### config.mk
export PLATFORM = ihp-sg13g2
export DESIGN_NAME = mult_seq
export DESIGN_NICKNAME = d
export VERILOG_FILES = /design/src/rtl/mult_seq.sv
export SDC_FILE = /design/constraint.sdc
export NUM_CORES = 2
export LEC_CHECK = 0
export BUFFER_PORTS_ARGS = -buffer_cell sg13g2_buf_4
export CAP_MARGIN = 20
export CELL_PAD_IN_SITES_DETAIL_PLACEMENT = 2
export CELL_PAD_IN_SITES_GLOBAL_PLACEMENT = 2
export CORE_UTILIZATION = 36
export CTS_BUF_LIST = sg13g2_buf_8
export CTS_CLUSTER_SIZE = 6
export DETAILED_ROUTE_END_ITERATION = 8
export PLACE_DENSITY_LB_ADDON = 0.1
export SYNTH_ARGS = -nofsm -noshare
export SYNTH_HDL_FRONTEND = slang
export SYNTH_SLANG_ARGS = --single-unit
### constraint.sdc
create_clock -name clk -period 13.5 [get_ports clk]
set_input_delay 0 -clock clk [delete_from_list [all_inputs] [get_ports clk]]
set_output_delay 0 -clock clk [all_outputs]
set_load 0.05 [all_outputs]
### src/rtl/mult_seq.sv
// mult_seq -- sequential fixed-point lane multiplier.
//
// One transaction carries M signed lanes of x (activations) and w (weights),
// each N bits in Q(INTBITS).(FRACBITS). A single shared multiplier processes
// one lane per clock. Lane results are the full 2N-bit product shifted right
// arithmetically by FRACBITS and reduced back to N bits. The result vector is
// held until the downstream stage consumes it.
//
// Build option:
//   MULT_SAT_EN  defined   -> overflowing lanes saturate to the N-bit limits
//                undefined -> overflowing lanes keep their low N bits (wrap)
//   ovf is raised for any overflowing lane in either build.
//
// Ports:
//   clk        rising-edge clock
//   rst        asynchronous active-high reset
//   in_valid   x_vec/w_vec carry a transaction
//   in_ready   block is idle and will accept a transaction
//   x_vec      activations, lane i at [N*(i+1)-1 : N*i]
//   w_vec      weights, same packing
//   out_valid  prod_vec/ovf hold a complete result
//   out_ready  downstream consumes the result
//   prod_vec   lane products, same packing
//   ovf        at least one lane overflowed in this transaction

module mult_seq #(
  parameter int M        = 8,
  parameter int N        = 32,
  parameter int INTBITS  = 12,
  parameter int FRACBITS = 20
) (
  input  logic           clk,
  input  logic           rst,
  input  logic           in_valid,
  output logic           in_ready,
  input  logic [N*M-1:0] x_vec,
  input  logic [N*M-1:0] w_vec,
  output logic           out_valid,
  input  logic           out_ready,
  output logic [N*M-1:0] prod_vec,
  output logic           ovf
);

  // A lane counter needs at least one bit even when M == 1.
  localparam int IDXW = (M > 1) ? $clog2(M) : 1;
  localparam logic [IDXW-1:0] LAST_IDX = IDXW'(M - 1);

  // Binary point position; falls back to N-INTBITS if the two disagree.
  localparam int SHIFT = (INTBITS + FRACBITS == N) ? FRACBITS : (N - INTBITS);

  typedef enum logic [1:0] {
    IDLE,
    RUN,
    HOLD
  } state_t;

  state_t          state_q, state_d;
  logic [IDXW-1:0] idx_q, idx_d;
  logic [N*M-1:0]  x_q, x_d;
  logic [N*M-1:0]  w_q, w_d;
  logic [N*M-1:0]  prod_q, prod_d;
  logic            ovf_q, ovf_d;
  logic            in_ready_q, in_ready_d;
  logic            out_valid_q, out_valid_d;

  // Shared lane datapath
  logic signed [N-1:0]   x_lane;
  logic signed [N-1:0]   w_lane;
  logic signed [2*N-1:0] full_prod;
  logic signed [2*N-1:0] shifted;
  logic [N:0]            top_bits;
  logic                  lane_ovf;
  logic [N-1:0]          lane_res;

  always_comb begin
    x_lane    = x_q[int'(idx_q)*N +: N];
    w_lane    = w_q[int'(idx_q)*N +: N];
    full_prod = x_lane * w_lane;
    shifted   = full_prod >>> SHIFT;
    // The shifted value fits in N signed bits only if every bit from N-1
    // upward is a copy of the sign.
    top_bits  = shifted[2*N-1:N-1];
    lane_ovf  = !((&top_bits) || !(|top_bits));
`ifdef MULT_SAT_EN
    if (lane_ovf) begin
      lane_res = shifted[2*N-1] ? {1'b1, {(N-1){1'b0}}} : {1'b0, {(N-1){1'b1}}};
    end else begin
      lane_res = shifted[N-1:0];
    end
`else
    lane_res = shifted[N-1:0];
`endif
  end

  // Next-state logic
  always_comb begin
    state_d = state_q;
    idx_d   = idx_q;
    x_d     = x_q;
    w_d     = w_q;
    prod_d  = prod_q;
    ovf_d   = ovf_q;

    unique case (state_q)
      IDLE: begin
        if (in_valid) begin
          x_d     = x_vec;
          w_d     = w_vec;
          prod_d  = '0;
          ovf_d   = 1'b0;
          idx_d   = '0;
          state_d = RUN;
        end
      end
      RUN: begin
        prod_d[int'(idx_q)*N +: N] = lane_res;
        ovf_d                      = ovf_q | lane_ovf;
        if (idx_q == LAST_IDX) begin
          idx_d   = '0;
          state_d = HOLD;
        end else begin
          idx_d = idx_q + 1'b1;
        end
      end
      HOLD: begin
        if (out_ready) begin
          state_d = IDLE;
        end
      end
      default: begin
        state_d = IDLE;
      end
    endcase

    // Handshake flags are registered copies of the next state.
    in_ready_d  = (state_d == IDLE);
    out_valid_d = (state_d == HOLD);
  end

  always_ff @(posedge clk or posedge rst) begin
    if (rst) begin
      state_q     <= IDLE;
      idx_q       <= '0;
      x_q         <= '0;
      w_q         <= '0;
      prod_q      <= '0;
      ovf_q       <= 1'b0;
      in_ready_q  <= 1'b1;
      out_valid_q <= 1'b0;
    end else begin
      state_q     <= state_d;
      idx_q       <= idx_d;
      x_q         <= x_d;
      w_q         <= w_d;
      prod_q      <= prod_d;
      ovf_q       <= ovf_d;
      in_ready_q  <= in_ready_d;
      out_valid_q <= out_valid_d;
    end
  end

  assign in_ready  = in_ready_q;
  assign out_valid = out_valid_q;
  assign prod_vec  = prod_q;
  assign ovf       = ovf_q;

endmodule

==> metrics <==
max_slew headroom=24.5%; Clock Tree Buf Depth=4; Post-CTS Setup Bufs=0; Starting Density=36.2%; Place WS=2.88 ns; die width=710 µm; hold depth=3; Ys Warns=1; wire per inst=51.9 µm; post-CTS resize count=0; Metal2 wire length=333000 µm; GRT Resource Usage Total=16.3%; Die Height=710 µm; Detail Route Metal3 WL=318000 µm; nets=14300; Final Critical Period=10.67 ns; crit path DAT=11.01 ns; Yosys top cell area share=23.1%; final WL=717000 µm; drt via density=7.28; CP Data Required Time=13.84 ns; library cells used by synthesis=43; DRT Pass-1 Iters=7; worst-margin pin slew=1.89 ns; core area=454000 µm²; xor/xnor cell area share of the yosys netlist=18.2%; crit-path most repeated cell=o21ai_1; number of port buffers=774; setup TNS=0 ns; Worst Path Class, Setup=reg -> reg; Post-DRT Antenna Nets=0; share of post-route cells with drive strength above 1=7.42%; area of the multi-input gates=108000 µm²; hold buffer count at CTS=1003; max-fanout violation count=2; post-synthesis compound-gate area fraction=15.3%; I/O pin count=775; post-synthesis mux area share=8.76%; Mean Syn Cell Area=13.0 µm²; Tcrit/Tclk final=79.1%; CTS tree=built; fillers=30900; worst clock skew=0.0851 ns; Residual DRC=0; # Taps=0; clk sinks=775; Synth area leaders=dfrbpq_1, xnor2_1, mux2_1; RSZ-0062 raised after global routing=no; gate count of the mapped netlist=12600; CP max-delay cell=o21ai_1; FF/Latch Area=38000 µm²; violated checks=fanout limit; startpoint types=flop; Post-synth top cells=xnor2_1, nand2_1, o21ai_1; setup slack after layout=2.83 ns; outcome=complete, but fails checks; Area Growth Syn to Fin=13.4%; final number of setup-violating endpoints=0; global-route wire length before repair=914000 µm; Synth Register Bits=775; GR Overflow Total=0; routability cong.=0.607; Via Count=101000; Primary FF master, synth=dfrbpq_1; FP Rows=178; drt first-iter violations=8778; Fin. Hold Viols=0; fin. max-slew vios=0; post-DP HPWL=505000 µm; Num CTS Buffers=179; max_cap viols=0; Simple-Gate Fraction of Synth Area=23.7%; worst-skew pair later-pin latency=0.56 ns; CTS H-tree lvls=5; crit-path max cell delay=1.06 ns; vias in the first global route=99200; top-count cell post-synth=xnor2_1; die footprint=505000 µm²; root buf cell=buf_8; main combinational cell family by area after synthesis=simple AND/OR/NAND/NOR gates; Seq/Total Area, Yosys=23.1%; largest net degree at the start of global routing=17; Hold WC Path Type=in -> reg; antenna violations before repair=44; crit path capture type=flop; Clock Pin Slew Worst Setup and Hold Paths=0.04 ns; Synthesized Nets=13100; Max Freq=93.7 MHz; synthesized area=164000 µm²; post-synth top area cell=dfrbpq_1; worst reg-to-reg path cell count=46; routed wl Metal4=64200 µm; Max Fanout on Critical Path=8
logic make-up (layout without fill, tap and decap cells):
family	Yosys count	count (layout)
simple gates	4583	4583
compound gates	2523	2523
buf+inv	1947	3095
flops	775	775
other cells	0	39
mux	746	746
xor+xnor	2059	2059
layout make-up:
| type | instances | share of cell area (%) |
|---|---|---|
| multi-input cells | 9911 | 58.2 |
| flip-flops and latches | 775 | 20.4 |
| repair buffers | 2631 | 18.2 |
| clock buffers | 181 | 2.29 |
| inverters | 280 | 0.827 |
| diodes | 39 | 0.114 |
| clock inverters | 3 | 0.0107 |
state kept, by name (all words and copies together), names as in the netlist:
signal and cells:
prod_vec 256, state_q 1, ovf 1, out_valid 1, x_q 256, w_q 256, in_ready 1, idx_q 3
layer usage:
layer,share of wire (%),vias up,GRT usage [%]
Metal1,-,44900,-
Metal2,46,50400,37.0
Metal3,44,5164,27.2
Metal4,8.9,180,1.94
Metal5,0.36,-,0.0674
worst max-delay path: cells and delay by family, from the launching register on:
family          cells  cell delay [ns]
compound gates     23             5.13
flops               1             0.25
buf+inv             5             1.35
mux                 1             0.24
xor+xnor            8             1.35
simple gates        9             2.14
cells in the final DEF (no fill, tap or decap), drive strengths merged, types with 90 or more instances in the layout:
master	n
a21o	326
a21oi	724
a221oi	98
a22oi	226
and2	201
buf	1800
dfrbpq	775
dlygate4sd3	1012
inv	283
mux2	704
nand2	1475
nand2b	239
nand3	553
nand4	250
nor2	1024
nor2b	134
nor3	216
o21ai	1149
or2	193
or3	90
xnor2	1507
xor2	552
per-stage QoR:
step | hold WS, ns | instance area, µm² | std cells | utilization, %
2_1_floorplan | 0.0956 | 164000 | 12600 | -
3_3_place_gp | 0.193 | 165000 | 12600 | 36.4
3_5_place_dp | 0.197 | 165000 | 12600 | 36.4
4_1_cts | 0.0000897 | 186000 | 13800 | 40.9
5_1_grt | -0.0265 | 186000 | 13800 | 41.0
6_report | 0.0947 | 186000 | 13800 | 41.0
worst paths after layout:
| path | end | slack (ns) | from |
|---|---|---|---|
| max | ovf | 2.83 | idx_q[1] |
| min | x_q[73] | 0.09 | x_vec[73] |
| min reg2reg | prod_vec[166] | 0.28 | prod_vec[166] |
| max reg2reg | ovf | 2.83 | idx_q[1] |
| max in group asynchronous | w_q[139] | 10.81 | rst |
| min in group asynchronous | prod_vec[209] | 0.50 | rst |
Power is left out: the tool's default activity adds up to more than one toggle a clock period on the data nets, which glitch-free logic cannot reach.
